==> src/rtl/reg_write_arbiter.sv <==
// Register-file write-port owner: zero-fills R0..R(NUM_REGS-2) after reset, then
// round-robin arbitrates writeback (A) and load-return/debug (B) onto one port.
module reg_write_arbiter #(
  parameter int NUM_REGS       = 32,
  parameter bit CLEAR_ON_RESET = 1'b1,
  parameter int AW             = $clog2(NUM_REGS),
  parameter int DW             = 32
) (
  input  logic          clk,
  input  logic          rst,
  input  logic          a_valid,
  output logic          a_ready,
  input  logic [AW-1:0] a_addr,
  input  logic [DW-1:0] a_data,
  input  logic          b_valid,
  output logic          b_ready,
  input  logic [AW-1:0] b_addr,
  input  logic [DW-1:0] b_data,
  output logic          rf_we,
  output logic [AW-1:0] rf_wa,
  output logic [DW-1:0] rf_wd,
  output logic          busy
);

  typedef enum logic {S_CLEAR = 1'b0, S_RUN = 1'b1} state_t;

  localparam state_t        RST_STATE = CLEAR_ON_RESET ? S_CLEAR : S_RUN;
  localparam logic [AW-1:0] LAST_CLR  = AW'(NUM_REGS - 2);
  localparam logic [AW-1:0] ZERO_REG  = AW'(NUM_REGS - 1);

  state_t        r_state, w_state_nxt;
  logic [AW-1:0] r_clr_cnt;
  logic          r_last_b;   // 1: B won the most recent grant
  logic          r_rf_we;
  logic [AW-1:0] r_rf_wa;
  logic [DW-1:0] r_rf_wd;

  always_ff @(posedge clk) begin
    if (rst) r_state <= RST_STATE;
    else     r_state <= w_state_nxt;
  end

  always_comb begin
    w_state_nxt = r_state;
    busy        = 1'b0;
    a_ready     = 1'b0;
    b_ready     = 1'b0;
    case (r_state)
      S_CLEAR: begin
        busy = 1'b1;
        if (r_clr_cnt == LAST_CLR) w_state_nxt = S_RUN;
      end
      S_RUN: begin
        // ready is gated by rst so nothing is accepted on a reset edge
        if (!rst) begin
          a_ready = a_valid && (!b_valid || r_last_b);
          b_ready = b_valid && !(a_valid && (!b_valid || r_last_b));
        end
      end
      default: w_state_nxt = S_RUN;
    endcase
  end

  always_ff @(posedge clk) begin
    if (rst) begin
      r_rf_we   <= 1'b0;
      r_rf_wa   <= '0;
      r_rf_wd   <= '0;
      r_clr_cnt <= '0;
      r_last_b  <= 1'b1;
    end else if (r_state == S_CLEAR) begin
      r_rf_we   <= 1'b1;
      r_rf_wa   <= r_clr_cnt;
      r_rf_wd   <= '0;
      r_clr_cnt <= r_clr_cnt + 1'b1;
    end else if (a_ready) begin
      r_last_b <= 1'b0;
      r_rf_we  <= (a_addr != ZERO_REG);
      if (a_addr != ZERO_REG) begin
        r_rf_wa <= a_addr;
        r_rf_wd <= a_data;
      end
    end else if (b_ready) begin
      r_last_b <= 1'b1;
      r_rf_we  <= (b_addr != ZERO_REG);
      if (b_addr != ZERO_REG) begin
        r_rf_wa <= b_addr;
        r_rf_wd <= b_data;
      end
    end else begin
      r_rf_we <= 1'b0;
    end
  end

  assign rf_we = r_rf_we;
  assign rf_wa = r_rf_wa;
  assign rf_wd = r_rf_wd;

endmodule
==> config.mk <==
export PLATFORM = asap7
export DESIGN_NAME = reg_write_arbiter
export DESIGN_NICKNAME = d
export VERILOG_FILES = /design/src/rtl/reg_write_arbiter.sv
export SDC_FILE = /design/constraint.sdc
export NUM_CORES = 1
export LEC_CHECK = 0
export ABC_CLOCK_PERIOD_IN_PS = 348
export BUFFER_PORTS_ARGS = -buffer_cell BUFx4_ASAP7_75t_R
export CAP_MARGIN = 20
export CORE_ASPECT_RATIO = 1.4
export CORE_UTILIZATION = 51
export CORNER = TC
export CTS_CLUSTER_DIAMETER = 50
export CTS_CLUSTER_SIZE = 20
export DETAILED_ROUTE_END_ITERATION = 8
export GPL_ROUTABILITY_DRIVEN = 0
export MAX_ROUTING_LAYER = M5
export PLACE_DENSITY = 0.82
export SYNTH_ARGS = -nofsm -noshare
export SYNTH_HDL_FRONTEND = slang
export SYNTH_SLANG_ARGS = --single-unit
==> constraint.sdc <==
# times in ps, capacitances in fF
create_clock -name clk -period 348 [get_ports clk]
set_input_delay 52.2 -clock clk [delete_from_list [all_inputs] [get_ports clk]]
set_output_delay 52.2 -clock clk [all_outputs]
set_load 1 [all_outputs]
==> asap7_excerpts/config.mk <==
# Some lines of asap7/config.mk
# A value set with ?= is a default, which the design's own settings replace.
export DONT_USE_CELLS          = *x1p*_ASAP7* *xp*_ASAP7*
export DONT_USE_CELLS          += SDF* ICG*
export IO_PLACER_H             ?= M4
export IO_PLACER_V             ?= M5
export MIN_ROUTING_LAYER       ?= M2
export MIN_CLK_ROUTING_LAYER   ?= M4
export MAX_ROUTING_LAYER       ?= M7
==> asap7_excerpts/tech.lef <==
# Some lines of asap7/lef/asap7_tech_1x_201209.lef
LAYER M2
  TYPE ROUTING ;
  DIRECTION HORIZONTAL ;
  WIDTH 0.018 ;
  PITCH 0.045 0.036 ;
END M2
LAYER M3
  TYPE ROUTING ;
  DIRECTION VERTICAL ;
  PITCH 0.036 ;
  WIDTH 0.018 ;
END M3
LAYER M4
  TYPE ROUTING ;
  DIRECTION HORIZONTAL ;
  PITCH 0.048 ;
  WIDTH 0.024 ;
END M4
LAYER M5
  TYPE ROUTING ;
  DIRECTION VERTICAL ;
  PITCH 0.048 ;
  WIDTH 0.024 ;
END M5
LAYER M6
  TYPE ROUTING ;
  DIRECTION HORIZONTAL ;
  PITCH 0.064 ;
  WIDTH 0.032 ;
END M6
LAYER M7
  TYPE ROUTING ;
  DIRECTION VERTICAL ;
  PITCH 0.064 ;
  WIDTH 0.032 ;
  TYPE ROUTING ;
  DIRECTION VERTICAL ;
END M7
# Some lines of asap7/lef/asap7sc7p5t_28_R_1x_220121a.lef
SITE asap7sc7p5t
  CLASS CORE ;
  SIZE 0.054 BY 0.270 ;
END asap7sc7p5t
==> asap7_excerpts/setRC.tcl <==
# Some lines of asap7/setRC.tcl
# Resistance in kohm and capacitance in fF, per um of wire. Final timing uses extracted values instead.
set_layer_rc -layer M2 -resistance 4.62311E-02 -capacitance 1.84542E-01
set_layer_rc -layer M3 -resistance 3.63251E-02 -capacitance 1.53955E-01
set_layer_rc -layer M4 -resistance 2.03083E-02 -capacitance 1.89434E-01
set_layer_rc -layer M5 -resistance 1.93005E-02 -capacitance 1.71593E-01
set_layer_rc -layer M6 -resistance 1.18619E-02 -capacitance 1.76146E-01
set_layer_rc -layer M7 -resistance 1.25311E-02 -capacitance 1.47030E-01
set_wire_rc -signal -resistance 3.23151E-02 -capacitance 1.73323E-01
set_wire_rc -clock -resistance 5.13971E-02 -capacitance 1.44549E-01
==> asap7_excerpts/cells.lib <==
/* Parts of the Liberty data used for synthesis and timing (excerpt, values as in the source).
   Cells: for some kinds of gate, the type with the most total area after synthesis (run 1). Some
   cells of the worst setup path after layout (run 1) are included. Delay tables are given for some
   arcs of that path. All files have the units and conditions of the first. Other cells, attributes
   and tables are omitted. */
/* asap7/lib/NLDM/asap7sc7p5t_AO_RVT_TT_nldm_211120.lib.gz */
library (asap7sc7p5t_AO_RVT_TT_nldm_211120) {
  delay_model : table_lookup;
  capacitive_load_unit (1,ff);
  leakage_power_unit : "1pW";
  time_unit : "1ps";
  voltage_unit : "1V";
  input_threshold_pct_fall : 50;
  input_threshold_pct_rise : 50;
  nom_temperature : 25;
  nom_voltage : 0.7;
  output_threshold_pct_fall : 50;
  output_threshold_pct_rise : 50;
  slew_lower_threshold_pct_fall : 10;
  slew_lower_threshold_pct_rise : 10;
  slew_upper_threshold_pct_fall : 90;
  slew_upper_threshold_pct_rise : 90;
  operating_conditions (PVT_0P7V_25C) {
    process : 1;
    temperature : 25;
    voltage : 0.7;
  }
  cell (AOI211x1_ASAP7_75t_R) {
    area : 0.17496;
    leakage_power () {
      value : 89.8689;
    }
    pin (Y) {
      direction : output;
      function : "(!A1 * !B * !C) + (!A2 * !B * !C)";
    }
    pin (A1) {
      direction : input;
      capacitance : 0.821352;
    }
    pin (A2) {
      direction : input;
      capacitance : 0.905058;
    }
    pin (B) {
      direction : input;
      capacitance : 0.880672;
    }
    pin (C) {
      direction : input;
      capacitance : 0.96419;
    }
  }
}
/* asap7/lib/NLDM/asap7sc7p5t_INVBUF_RVT_TT_nldm_220122.lib.gz */
library (asap7sc7p5t_INVBUF_RVT_TT_nldm_211120) {
  lu_table_template (delay_template_7x7_x1) {
    variable_1 : input_net_transition;
    variable_2 : total_output_net_capacitance;
  }
  cell (INVx1_ASAP7_75t_R) {
    area : 0.04374;
    pin (Y) {
      direction : output;
      function : "!A";
      timing () {
        related_pin : "A";
        timing_sense : negative_unate;
        timing_type : combinational;
        cell_fall (delay_template_7x7_x1) {
          index_1 ("5, 10, 20, 40, 80, 160, 320");
          index_2 ("0.72, 1.44, 2.88, 5.76, 11.52, 23.04, 46.08");
          values ( \
            "6.00518, 8.39622, 13.0781, 22.4237, 41.1426, 78.379, 153.031", \
            "7.71302, 10.1596, 14.8368, 24.1492, 42.761, 80.0613, 154.617", \
            "10.1061, 13.3743, 18.4017, 27.697, 46.399, 83.5346, 158.105", \
            "13.269, 17.8226, 24.5832, 35.049, 53.655, 90.7296, 165.181", \
            "17.3575, 23.7179, 33.1966, 47.1425, 68.0362, 105.158, 179.514", \
            "22.5185, 31.2389, 44.3655, 63.7283, 92.1292, 134.491, 208.906", \
            "28.6074, 40.4989, 58.5851, 85.3283, 124.678, 182.428, 267.697" \
          );
        }
      }
    }
    pin (A) {
      direction : input;
      capacitance : 0.619928;
    }
  }
}
/* asap7/lib/NLDM/asap7sc7p5t_OA_RVT_TT_nldm_211120.lib.gz */
library (asap7sc7p5t_OA_RVT_TT_nldm_211120) {
  cell (OA211x2_ASAP7_75t_R) {
    area : 0.11664;
    leakage_power () {
      value : 158.446;
    }
    pin (Y) {
      direction : output;
      function : "(A1 * B * C) + (A2 * B * C)";
    }
    pin (A1) {
      direction : input;
      capacitance : 0.488092;
    }
    pin (A2) {
      direction : input;
      capacitance : 0.516908;
    }
    pin (B) {
      direction : input;
      capacitance : 0.393812;
    }
    pin (C) {
      direction : input;
      capacitance : 0.404454;
    }
  }
}
/* asap7/lib/NLDM/asap7sc7p5t_SEQ_RVT_TT_nldm_220123.lib */
library (asap7sc7p5t_SEQ_RVT_TT_nldm_220123) {
  cell (DFFHQNx1_ASAP7_75t_R) {
    area : 0.2916;
    leakage_power () {
      value : 229.737;
    }
    pin (QN) {
      direction : output;
      function : "IQN";
    }
    pin (CLK) {
      direction : input;
      capacitance : 0.474736;
    }
    pin (D) {
      direction : input;
      capacitance : 0.558822;
    }
    ff (IQN,IQNN) {
      clocked_on : "CLK";
      next_state : "!D";
    }
  }
}
/* asap7/lib/NLDM/asap7sc7p5t_SIMPLE_RVT_TT_nldm_211120.lib.gz */
library (asap7sc7p5t_SIMPLE_RVT_TT_nldm_211120) {
  lu_table_template (delay_template_7x7_x1) {
    variable_1 : input_net_transition;
    variable_2 : total_output_net_capacitance;
  }
  cell (OR2x2_ASAP7_75t_R) {
    area : 0.08748;
    pin (Y) {
      direction : output;
      function : "(A) + (B)";
      timing () {
        related_pin : "A";
        timing_sense : positive_unate;
        timing_type : combinational;
        cell_rise (delay_template_7x7_x1) {
          index_1 ("5, 10, 20, 40, 80, 160, 320");
          index_2 ("1.44, 2.88, 5.76, 11.52, 23.04, 46.08, 92.16");
          values ( \
            "18.6901, 22.0981, 28.1946, 39.828, 62.7458, 108.406, 199.599", \
            "20.4722, 23.8963, 29.9956, 41.6585, 64.5177, 110.19, 201.386", \
            "23.8738, 27.2537, 33.3505, 44.9818, 67.9109, 113.58, 204.769", \
            "29.8404, 33.2585, 39.3659, 51.0192, 73.9424, 119.623, 210.833", \
            "38.0545, 41.5903, 47.7519, 59.4375, 82.4002, 128.119, 219.318", \
            "49.3226, 53.1537, 59.5114, 71.1667, 94.0914, 140.148, 231.045", \
            "64.564, 68.8534, 75.5982, 87.3846, 110.06, 155.715, 246.854" \
          );
        }
      }
    }
    pin (A) {
      direction : input;
      capacitance : 0.506717;
    }
    pin (B) {
      direction : input;
      capacitance : 0.520764;
    }
  }
}
# Cells and area after synthesis (run 1), for the excerpt's cell types
synth_cells_by_type:
  columns: ["lib_cell", "count", "area_um2"]
  rows:
  - ["DFFHQNx1", 45, 13.122]
  - ["AOI211x1", 32, 5.599]
  - ["OA211x2", 33, 3.849]
  - ["INVx1", 51, 2.231]
  - ["OR2x2", 1, 0.087]
  - ["types not in the excerpt (25)", 154, 16.621]
  - ["all cells", 316, 41.509]

# Cell delays on the worst setup path of the routed design (run 1)
# Extracted parasitics: loads include the wires, and delays are computed at the effective capacitance, not at the whole load.
layout_launch:
  path_type: "register to output"
  launch_clk_at_ps: 55.0
layout_arcs:
  columns: ["lib_cell", "arc", "edges", "input_wire_delay_ps", "input_slew_ps", "fanout", "load_cap_fF", "arc_delay_ps"]
  rows:
  - ["DFFHQNx1", "CLK -> QN", "rise -> rise", 0.0, 40.2, 2, 1.22, 60.7]
  - ["OR2x2", "A -> Y", "rise -> rise", 0.1, 22.5, 12, 12.15, 46.2]
  - ["AO211x2", "B -> Y", "rise -> rise", 0.7, 60.2, 12, 9.23, 56.1]
  - ["INVx1", "A -> Y", "rise -> fall", 0.3, 48.3, 2, 1.51, 19.4]
  - ["BUFx4", "A -> Y", "fall -> fall", 0.2, 21.7, 1, 1.16, 29.9]
layout_path_end:
  arrival_time_ps: 268.6
  required_ps: 295.8
  setup_slack_ps: 27.2

==> load_flow_metrics.sql, run 1 <==
INSERT INTO impl_metrics (metric_group, metric, value, unit) VALUES
('status', 'outcome', 'complete, no violations', ''),
('placement', 'io_buffer_count', '118', ''),
('die', 'core_area', '79.6', 'um2'),
('yosys', 'synthArstFlopShare', '0', ''),
('layout', 'post_route_cells_drive_above_1_share', '0.469', ''),
('route', 'drt-pass1-iter-count', '4', ''),
('route', 'drc_viols', '0', ''),
('critical_path', 'timing.critical_path.required', '296', 'ps'),
('yosys', 'synthCells', '316', ''),
('die', 'initial_utilization', '0.521', ''),
('yosys', 'synthesis.area', '41.5', 'um2'),
('route', 'wl_m3', '544', 'um'),
('clock_tree', 'cts_resized', '0', ''),
('route', 'drt_first_iter_violations', '100', ''),
('yosys', 'post_synth_num_cell_types', '30', ''),
('clock_tree', 'cts_max_path_buffers', '2', ''),
('timing', 'finalHoldViolCount', '0', ''),
('layout', 'antennaDiodeCount', '0', ''),
('route', 'wire_length_reported_by_the_detailed_router', '1010', 'um'),
('global_route', 'grt_pass1_wl', '1620', 'um'),
('critical_path', 'arrival', '269', 'ps'),
('route', 'route.layer.m2.wl', '312', 'um'),
('die', 'row_count', '39', ''),
('route', 'ant_nets', '0', ''),
('route', 'detailroute.wirelength.m4', '84', 'um'),
('worst_hold_path', 'holdCritPathClass', 'in2reg', ''),
('critical_path', 'setup.worst_path.start_class', 'flop', ''),
('route', 'route.detailed.vias_per_inst', '6.99', ''),
('timing', 'whs', '18.7', 'ps'),
('timing', 'max_freq', '3120', 'MHz'),
('die', 'die_w', '9.62', 'um'),
('yosys', 'proportion_of_synthesized_chip_area_in_sequential_cells', '0.316', ''),
('layout', 'synthToLayoutAreaGrowth', '33.2', '%'),
('clock_tree', 'cts-htree-levels', '2', ''),
('layout', 'fin_cells', '502', ''),
('timing', 'crit_share_post_route', '0.922', ''),
('placement', 'post-dp-hpwl', '782', 'um'),
('global_route', 'grt_start_max_net_pins', '37', ''),
('layout', 'design_area', '55.3', 'um2'),
('timing', 'grt_setup_unrepaired', 'no', ''),
('clock_tree', 'cts_inserted_buffers', '5', ''),
('critical_path', 'critPathBufInv', '2', ''),
('yosys', 'synth-seq-cells', '45', ''),
('placement', 'place_worst_setup_slack', '33.5', 'ps'),
('critical_path', 'cp_cell_sequence', 'OR2x2, AO211x2, INVx1, BUFx4', ''),
('timing', 'min_period', '321', 'ps'),
('route', 'dr.max_layer_used', 'M5', ''),
('timing', 'final-max-slew-violation-count', '0', ''),
('die', 'num_io_pins', '119', ''),
('global_route', 'first_global_vias', '3478', ''),
('critical_path', 'timing.critical_path.to_type', 'output port', ''),
('clock_tree', 'cts.sink_count', '45', ''),
('placement', 'placed_cells_incl_taps', '493', ''),
('critical_path', 'critPathTopFamily', 'flip-flops', ''),
('timing', 'finalSetupViolCount', '0', ''),
('power_and_ir_drop', 'peak_supply_drop', '2.38', 'mV'),
('power_and_ir_drop', 'leakage_power', '53.6', 'nW'),
('critical_path', 'worst_path_largest_cell_delay', '61', 'ps'),
('layout', 'finalNetCount', '501', ''),
('critical_path', 'worst-path-max-fanout', '12', ''),
('flow_run', 'maxcap_violations', '0', ''),
('clock_tree', 'worstSkewPairLatency', '55', 'ps'),
('clock_tree', 'clockRootBuffer', 'BUFx2', ''),
('power_and_ir_drop', 'power_consumption', '268', 'uW'),
('clock_tree', 'clk_pin_slew', '41', 'ps'),
('clock_tree', 'postCtsHoldBufs', '0', ''),
('route', 'routed_wire_length_per_instance', '2.02', 'um'),
('clock_tree', 'post_cts_setup_repair_buffer_count', '0', ''),
('placement', 'postPlaceCellArea', '54.4', 'um2'),
('yosys', 'synthesis.yosys.warnings', '1', ''),
('global_route', 'overflow', '0', '');
==> cell usage in the layout, fill, tap and decap left out, types with 2 or more instances in the layout <==
cell type,count
OR3x1,4
AO221x1,5
AND3x1,2
BUFx2,6
INVx1,51
OA221x2,4
AO21x1,3
DFFHQNx1,45
NAND2x1,5
AND5x1,3
OA211x2,33
AND2x2,11
AOI21x1,32
BUFx3,13
AOI211x1,32
AND4x1,37
BUFx4,118
AO211x2,3
XNOR2x2,3
OAI21x1,2
==> metal layers <==
layer | GRT usage | vias up
M1 | - | 1380
M4 | 0.0321 | 78
M2 | 0.201 | 1823
M5 | 0.0483 | 0
M3 | 0.222 | 227
M7 | - | -
M6 | - | 0
==> Yosys cell counts (all sizes together), types with 3 or more instances <==
cell	instances	area, um2
INV	52	2.29
DFFHQN	45	13.1
AND4	37	3.78
BUF	33	2.68
OA211	33	3.85
AOI211	32	5.60
AOI21	32	3.73
AND2	11	0.962
AO221	5	0.729
NAND2	5	0.437
OA221	4	0.933
OR3	4	0.350
AND5	3	0.350
AO21	3	0.262
XNOR2	3	0.481
==> worst paths after layout <==
path / endpoint / depth (start not counted) / slack (ps) / startpoint
worst max-delay path: b_ready / 4 / 27 / r_state
worst min-delay path: r_last_b / 2 / 19 / rst
worst max register to register: rf_wd[5] / 5 / 45 / r_state
worst min register to register: r_clr_cnt[3] / 2 / 70 / r_clr_cnt[2]
==> area by class of cell <==
type | instances | area [um2]
Multi-Input combinational cell | 187 | 23.6
Inverter | 52 | 2.29
Timing Repair Buffer | 132 | 13.3
Clock buffer | 6 | 0.437
Sequential cell | 45 | 13.1
Tap cell | 78 | 2.27
Fill cell | 420 | 24.3
Clock inverter | 2 | 0.175
==> cells by family (layout without fill, tap and decap cells) <==
group           count (synthesis)  count (layout)  share of synthesized area
xor+xnor                        3               3                     0.0116
simple gates                   67              67                      0.158
buf+inv                        85             192                      0.120
compound gates                116             117                      0.394
flops                          45              45                      0.316
==> state kept, by name, summed over array words and instances (netlist names) <==
signal / flops
r_last_b: 1
rf_wd: 32
rf_wa: 5
r_state: 1
rf_we: 1
r_clr_cnt: 5
==> where the power goes <==
| group | internal [mW] | total, mW | switching [mW] |
|---|---|---|---|
| sequential | 0.153 | 0.154 | 0.00112 |
| combinational | 0.0277 | 0.0427 | 0.0149 |
| clock | 0.0206 | 0.0709 | 0.0503 |
| total | 0.201 | 0.268 | 0.0664 |
No activity file was read; power rests on OpenSTA's default activity.
==> run 2, diff against run 1 <==
Settings changed: ABC_AREA from default to 1, CORE_UTILIZATION 51 to 52, PLACE_DENSITY 0.82 to 0.83.
==> run 2 against run 1 <==
Against the previous run: synthesized cell count up 15%; first-iteration DRC count down 55%; design area up 2.2%; synthesized area up 3.9%; sequential cell count unchanged; die area up 1.6%; utilization up 0.52 points; global-route usage down 1.7 points; cell count up 9.8%; routed wire length down 14%; sequential share of layout area down 0.48 points; clock power down 2%; largest cell class unchanged; largest power group unchanged; highest routed layer unchanged.
==> load_flow_metrics.sql, run 2 <==
INSERT INTO impl_metrics (metric_group, metric, value, unit) VALUES
('route', 'routed_wire_length_per_instance', '1.58', 'um'),
('clock_tree', 'cts-htree-levels', '2', ''),
('yosys', 'synthSimpleGateAreaFrac', '0.392', ''),
('layout', 'finalNetCount', '550', ''),
('timing', 'grt_setup_unrepaired', 'no', ''),
('critical_path', 'timing.critical_path.to_type', 'output port', ''),
('timing', 'worst_clock_skew', '4.30', 'ps'),
('yosys', 'yosysMostFrequentCell', 'AO21x1', ''),
('placement', 'io_buffer_count', '118', ''),
('status', 'outcome', 'complete, no violations', ''),
('timing', 'final-max-slew-violation-count', '0', ''),
('layout', 'area_of_the_multi_input_gates', '25.3', 'um2'),
('route', 'drt_first_iter_violations', '45', ''),
('yosys', 'top_area_cell_type_share_of_the_netlist_area', '0.304', ''),
('timing', 'tightestPinTransition', '130', 'ps'),
('critical_path', 'timing.critical_path.required', '296', 'ps'),
('yosys', 'synthesis.yosys.warnings', '1', ''),
('die', 'core_area', '80.7', 'um2'),
('critical_path', 'setup.worst_path.start_class', 'flop', ''),
('yosys', 'netlist.top_cell.by_area', 'DFFHQNx1', ''),
('yosys', 'synth-compound-area-share', '0.194', ''),
('die', 'row_count', '39', ''),
('flow_run', 'maxcap_violations', '0', ''),
('power_and_ir_drop', 'peak_supply_drop', '1.78', 'mV'),
('power_and_ir_drop', 'leakage_power', '57.2', 'nW'),
('layout', 'design_area', '56.5', 'um2'),
('layout', 'antennaDiodeCount', '0', ''),
('yosys', 'synthCells', '363', ''),
('clock_tree', 'postCtsHoldBufs', '0', ''),
('yosys', 'post_synth_num_cell_types', '21', ''),
('yosys', 'xor_and_xnor_area_share_after_synthesis', '0', ''),
('die', 'num_io_pins', '119', ''),
('timing', 'finalSetupViolCount', '0', ''),
('layout', 'seqCellArea', '13.1', 'um2'),
('clock_tree', 'cts_max_path_buffers', '2', ''),
('timing', 'slew-limit-headroom', '0.594', ''),
('placement', 'placed_cells_incl_taps', '543', ''),
('power_and_ir_drop', 'power_per_cell_area', '4790', 'nW/um2'),
('layout', 'largest_reg_flops', '32', ''),
('critical_path', 'timing.setup.critical_path_class', 'reg2out', ''),
('timing', 'worst_path_setup_slack_after_routing', '21.2', 'ps'),
('placement', 'post-dp-hpwl', '702', 'um'),
('route', 'drc_viols', '0', ''),
('yosys', 'most_used_dff_post_synth', 'DFFHQNx1', ''),
('global_route', 'gr-usage-all-layers', '0.118', ''),
('route', 'routed-via-count', '3296', ''),
('clock_tree', 'worstSkewPairLatency', '55', 'ps'),
('layout', 'final_common_cell', 'BUFx4', ''),
('die', 'die_w', '9.70', 'um'),
('placement', 'place_worst_setup_slack', '50.1', 'ps'),
('yosys', 'yosys.area_share.adder', '0', ''),
('yosys', 'synthesis.area', '43.1', 'um2'),
('global_route', 'grt_start_max_net_pins', '40', ''),
('clock_tree', 'cts_inserted_buffers', '5', ''),
('layout', 'synthToLayoutAreaGrowth', '30.9', '%'),
('route', 'drt-pass1-iter-count', '3', ''),
('route', 'route.detailed.vias_per_inst', '5.98', ''),
('clock_tree', 'clk_pin_slew', '37', 'ps'),
('yosys', 'synth_fp_nets', '441', ''),
('yosys', 'synthArstFlopShare', '0', ''),
('yosys', 'proportion_of_synthesized_chip_area_in_sequential_cells', '0.304', ''),
('timing', 'timing.setup.tns', '0', 'ps'),
('layout', 'mostFrequentLayoutCells', '118 x BUFx4, 69 x AO21x1, 51 x INVx1', ''),
('die', 'initial_utilization', '0.534', ''),
('yosys', 'synth.cells.most_frequent', '69 x AO21x1, 51 x INVx1, 45 x DFFHQNx1, 45 x NOR2x2, 42 x NOR2x1', ''),
('layout', 'layout.core_utilization', '0.700', ''),
('layout', 'layout_filler_cell_count', '452', ''),
('die', 'die_height', '12.8', 'um'),
('timing', 'whs', '21.0', 'ps'),
('worst_hold_path', 'holdCritPathClass', 'in2reg', ''),
('global_route', 'first_global_vias', '3362', ''),
('critical_path', 'worst-path-max-fanout', '36', ''),
('timing', 'max_freq', '3060', 'MHz'),
('placement', 'postPlaceCellArea', '55.9', 'um2'),
('global_route', 'grt_pass1_wl', '1490', 'um'),
('route', 'ant_nets', '0', ''),
('power_and_ir_drop', 'power_consumption', '271', 'uW'),
('layout', 'post_route_cells_drive_above_1_share', '0.404', ''),
('yosys', 'synth-seq-cells', '45', ''),
('die', 'die_area', '124', 'um2'),
('critical_path', 'arrival', '275', 'ps'),
('global_route', 'overflow', '0', ''),
('yosys', 'syn_avg_cell_area', '0.119', 'um2'),
('yosys', 'synth.top_cells.by_area', 'DFFHQNx1 30%, NOR2x2 15%, AO21x1 14%', ''),
('route', 'wire_length_reported_by_the_detailed_router', '872', 'um'),
('clock_tree', 'cts.sink_count', '45', ''),
('timing', 'min_period', '327', 'ps'),
('timing', 'crit_share_post_route', '0.939', ''),
('timing', 'finalHoldViolCount', '0', ''),
('layout', 'fin_cells', '551', ''),
('clock_tree', 'clockRootBuffer', 'BUFx2', ''),
('clock_tree', 'cts_tree', 'done', ''),
('yosys', 'synth_comb_area_leader', 'simple AND/OR/NAND/NOR gates', '');
==> run 2: cell types whose count changed after synthesis, sizes merged, moves of 10 or more <==
cell    previous run  this run
NOR2               1        87
AO21               3        69
AND4              37         1
AND3               2        36
OA211             33         0
AOI211            32         1
AOI21             32         9
NAND2              5        20
BUF               33        23
==> run 2: critical path: stages, from the launching register on <==
cell,delay [ps]
DFFHQNx2,87
NOR2x2,23
BUFx6f,38
INVx3,15
NOR2x2,21
BUFx4,32
==> run 2: what timing repair did <==
action	in CTS	in global routing
setup endpoints to repair	0	2
resized for setup	0	1
endpoints found under the hold margin	0	0
setup buffers	0	0
==> run 2: final timing paths <==
kind,endpoint,start,slack (ps),cells after the start
setup reg to reg,rf_wa[0],r_state,62,6
setup / recovery,a_ready,r_state,21,5
hold reg to reg,rf_wd[30],rf_wd[30],65,2
hold / removal,rf_wa[2],rst,21,2
==> run 2: cell families (layout without fill, tap and decap cells) <==
logic type             count (synthesis)  count (layout)
DFF                                   45              45
buffers and inverters                 75             185
and+or+nand+nor                      154             154
AOI/OAI and AO/OA                     89              89
==> run 2: per-layer routing <==
layer,GRT usage,wire length (um),vias up
M5,0.0450,70,0
M3,0.191,438,178
M6,-,0,0
M1,-,-,1366
M2,0.179,303,1672
M4,0.0282,59,80
M7,-,0,-
==> run 2: report_power, final <==
| group | internal (mW) | switching (mW) | leakage, nW |
|---|---|---|---|
| Combinational | 0.0287 | 0.0185 | 46.7 |
| Sequential | 0.153 | 0.000933 | 9.93 |
| Clock | 0.0230 | 0.0461 | 0.546 |
| Total | 0.205 | 0.0656 | 57.2 |
==> run 2: layout make-up <==
type / instances / share of cell area
Multi-Input combinational cell: 243 / 0.448
Timing Repair Buffer: 125 / 0.228
Tap cell: 78 / 0.0403
Inverter: 52 / 0.0408
Clock buffer: 8 / 0.0103
Sequential cell: 45 / 0.233
==> run 3, diff against run 2 <==
Settings changed: PLACE_DENSITY 0.83 to 0.94.
==> run 3 against run 2 <==
Against the previous run: global-route usage fell by 0.092 points; combinational power hardly changed; sequential power is essentially flat; critical path type unchanged; highest routed layer unchanged.
==> load_flow_metrics.sql, run 3 (synthesis gave the netlist of run 2 again) <==
INSERT INTO impl_metrics (metric_group, metric, value, unit) VALUES
('status', 'outcome', 'complete, no violations', ''),
('layout', 'synthToLayoutAreaGrowth', '31.6', '%'),
('global_route', 'grtUsagem3', '0.206', ''),
('clock_tree', 'cts_inserted_buffers', '5', ''),
('critical_path', 'arrival', '276', 'ps'),
('power_and_ir_drop', 'leakage_power', '57.6', 'nW'),
('layout', 'seqCellArea', '13.1', 'um2'),
('placement', 'placed_cells_incl_taps', '545', ''),
('timing', 'worst_clock_skew', '5.56', 'ps'),
('timing', 'finalSetupViolCount', '0', ''),
('layout', 'largest_reg_flops', '32', ''),
('critical_path', 'critPathBufInv', '1', ''),
('route', 'ant_nets', '0', ''),
('layout', 'layout.core_utilization', '0.703', ''),
('timing', 'tightestPinTransition', '111', 'ps'),
('worst_hold_path', 'holdCritPathClass', 'in2reg', ''),
('clock_tree', 'worstSkewPairLatency', '55', 'ps'),
('clock_tree', 'postCtsHoldBufs', '0', ''),
('route', 'drt-pass1-iter-count', '2', ''),
('timing', 'crit_share_post_route', '0.944', ''),
('layout', 'mostFrequentLayoutCells', '118 x BUFx4, 69 x AO21x1, 51 x INVx1', ''),
('route', 'drt_first_iter_violations', '43', ''),
('layout', 'post_route_cells_drive_above_1_share', '0.404', ''),
('layout', 'area_of_the_multi_input_gates', '25.3', 'um2'),
('timing', 'worst_path_setup_slack_after_routing', '19.5', 'ps'),
('global_route', 'grt_pass1_wl', '1480', 'um'),
('flow_run', 'maxcap_violations', '0', ''),
('critical_path', 'critPathTopFamily', 'simple AND/OR/NAND/NOR gates', ''),
('critical_path', 'critical-path-top-cell-by-count', 'NOR2x2', ''),
('die', 'die_area', '124', 'um2'),
('layout', 'final_common_cell', 'BUFx4', ''),
('global_route', 'gr-usage-all-layers', '0.117', ''),
('die', 'core_area', '80.7', 'um2'),
('placement', 'io_buffer_count', '118', ''),
('placement', 'post-dp-hpwl', '727', 'um'),
('critical_path', 'critical_path.startpoint', 'r_state', ''),
('route', 'route.detailed.vias_per_inst', '5.95', ''),
('timing', 'finalHoldViolCount', '0', ''),
('die', 'num_io_pins', '119', ''),
('layout', 'design_area', '56.8', 'um2'),
('critical_path', 'worst-path-max-fanout', '18', ''),
('critical_path', 'setup.worst_path.start_class', 'flop', ''),
('timing', 'timing.setup.tns', '0', 'ps'),
('layout', 'layout_filler_cell_count', '433', ''),
('clock_tree', 'cts_max_path_buffers', '2', ''),
('global_route', 'top_usage_layer', 'M3', ''),
('global_route', 'use_m4', '0.0259', ''),
('clock_tree', 'post_cts_setup_repair_buffer_count', '0', ''),
('critical_path', 'cp_cell_sequence', 'NOR2x2, NAND2x2, NOR2x2, BUFx4', ''),
('timing', 'grt_setup_unrepaired', 'no', ''),
('critical_path', 'timing.critical_path.required', '296', 'ps'),
('die', 'row_count', '39', ''),
('worst_hold_path', 'min-delay-start', 'rst', ''),
('critical_path', 'regToRegStartpoint', 'r_state', ''),
('placement', 'place_worst_setup_slack', '34.4', 'ps'),
('route', 'routed_wire_length_per_instance', '1.62', 'um'),
('clock_tree', 'cts-htree-levels', '2', ''),
('timing', 'slew-limit-headroom', '0.652', ''),
('clock_tree', 'clk_pin_slew', '41', 'ps'),
('global_route', 'grt_start_max_net_pins', '40', ''),
('placement', 'postPlaceCellArea', '55.9', 'um2'),
('route', 'drc_viols', '0', ''),
('clock_tree', 'clockRootBuffer', 'BUFx2', ''),
('clock_tree', 'cts_resized', '0', ''),
('global_route', 'first_global_vias', '3368', ''),
('route', 'wire_length_reported_by_the_detailed_router', '895', 'um'),
('critical_path', 'worst_path_cell_with_the_longest_stage_delay', 'DFFHQNx1', ''),
('power_and_ir_drop', 'power_per_cell_area', '5130', 'nW/um2'),
('critical_path', 'timing.critical_path.to_type', 'output port', ''),
('timing', 'max_freq', '3040', 'MHz'),
('route', 'routed-via-count', '3289', ''),
('clock_tree', 'cts.sink_count', '45', ''),
('timing', 'min_period', '329', 'ps'),
('timing', 'final-max-slew-violation-count', '0', ''),
('global_route', 'gr-usage-m2', '0.169', ''),
('global_route', 'overflow', '0', ''),
('critical_path', 'timing.setup.critical_path_class', 'reg2out', ''),
('power_and_ir_drop', 'peak_supply_drop', '2.59', 'mV'),
('layout', 'fin_cells', '553', ''),
('layout', 'antennaDiodeCount', '0', ''),
('die', 'die_w', '9.70', 'um'),
('clock_tree', 'cts_tree', 'done', ''),
('layout', 'finalNetCount', '552', ''),
('critical_path', 'worst_path_largest_cell_delay', '84', 'ps'),
('die', 'initial_utilization', '0.534', ''),
('die', 'die_height', '12.8', 'um');
## run 3: cell count changes in the layout (fill, tap and decap cells not counted), sizes merged
cell	previous run	this run
BUF	133	135
## run 3: worst paths after layout
kind / to / slack [ps] / depth (start not counted)
worst max-delay path: b_ready / 19 / 4
worst min-delay path: rf_wa[4] / 18 / 2
worst max register to register: rf_wd[16] / 32 / 6
worst min register to register: rf_wd[0] / 65 / 2
## run 3: report_power, final
group | total (mW) | switching (mW) | leakage [nW] | internal [mW]
Combinational | 0.0474 | 0.0187 | 46.7 | 0.0287
Sequential | 0.154 | 0.000919 | 9.87 | 0.153
Clock | 0.0899 | 0.0485 | 1.02 | 0.0415
## run 3: final cells by class
cell class                 instances  share of cell area
sequential                        45               0.231
multi-input combinational        243               0.445
tap                               78              0.0401
inverter                          52              0.0406
timing repair buffer             127               0.228
clock buffer                       8              0.0149
## run 3: routing by layer
layer  up-vias  routed length (um)  share of wire
M3         197                 484           0.54
M2        1643                 291           0.33
M5           0                  57          0.064
M6           0                   0              0
M1        1370                   -              -
M4          79                  62          0.069
M7           -                   0              0
## run 3: stage by stage
stage	total power [mW]	hold WS [ps]
after global placement	0.208	66.2
final	0.291	18.5
after floorplan	0.181	64.3
after CTS	0.292	17.3
after detailed placement	0.208	67.2
after global routing	0.298	16.0
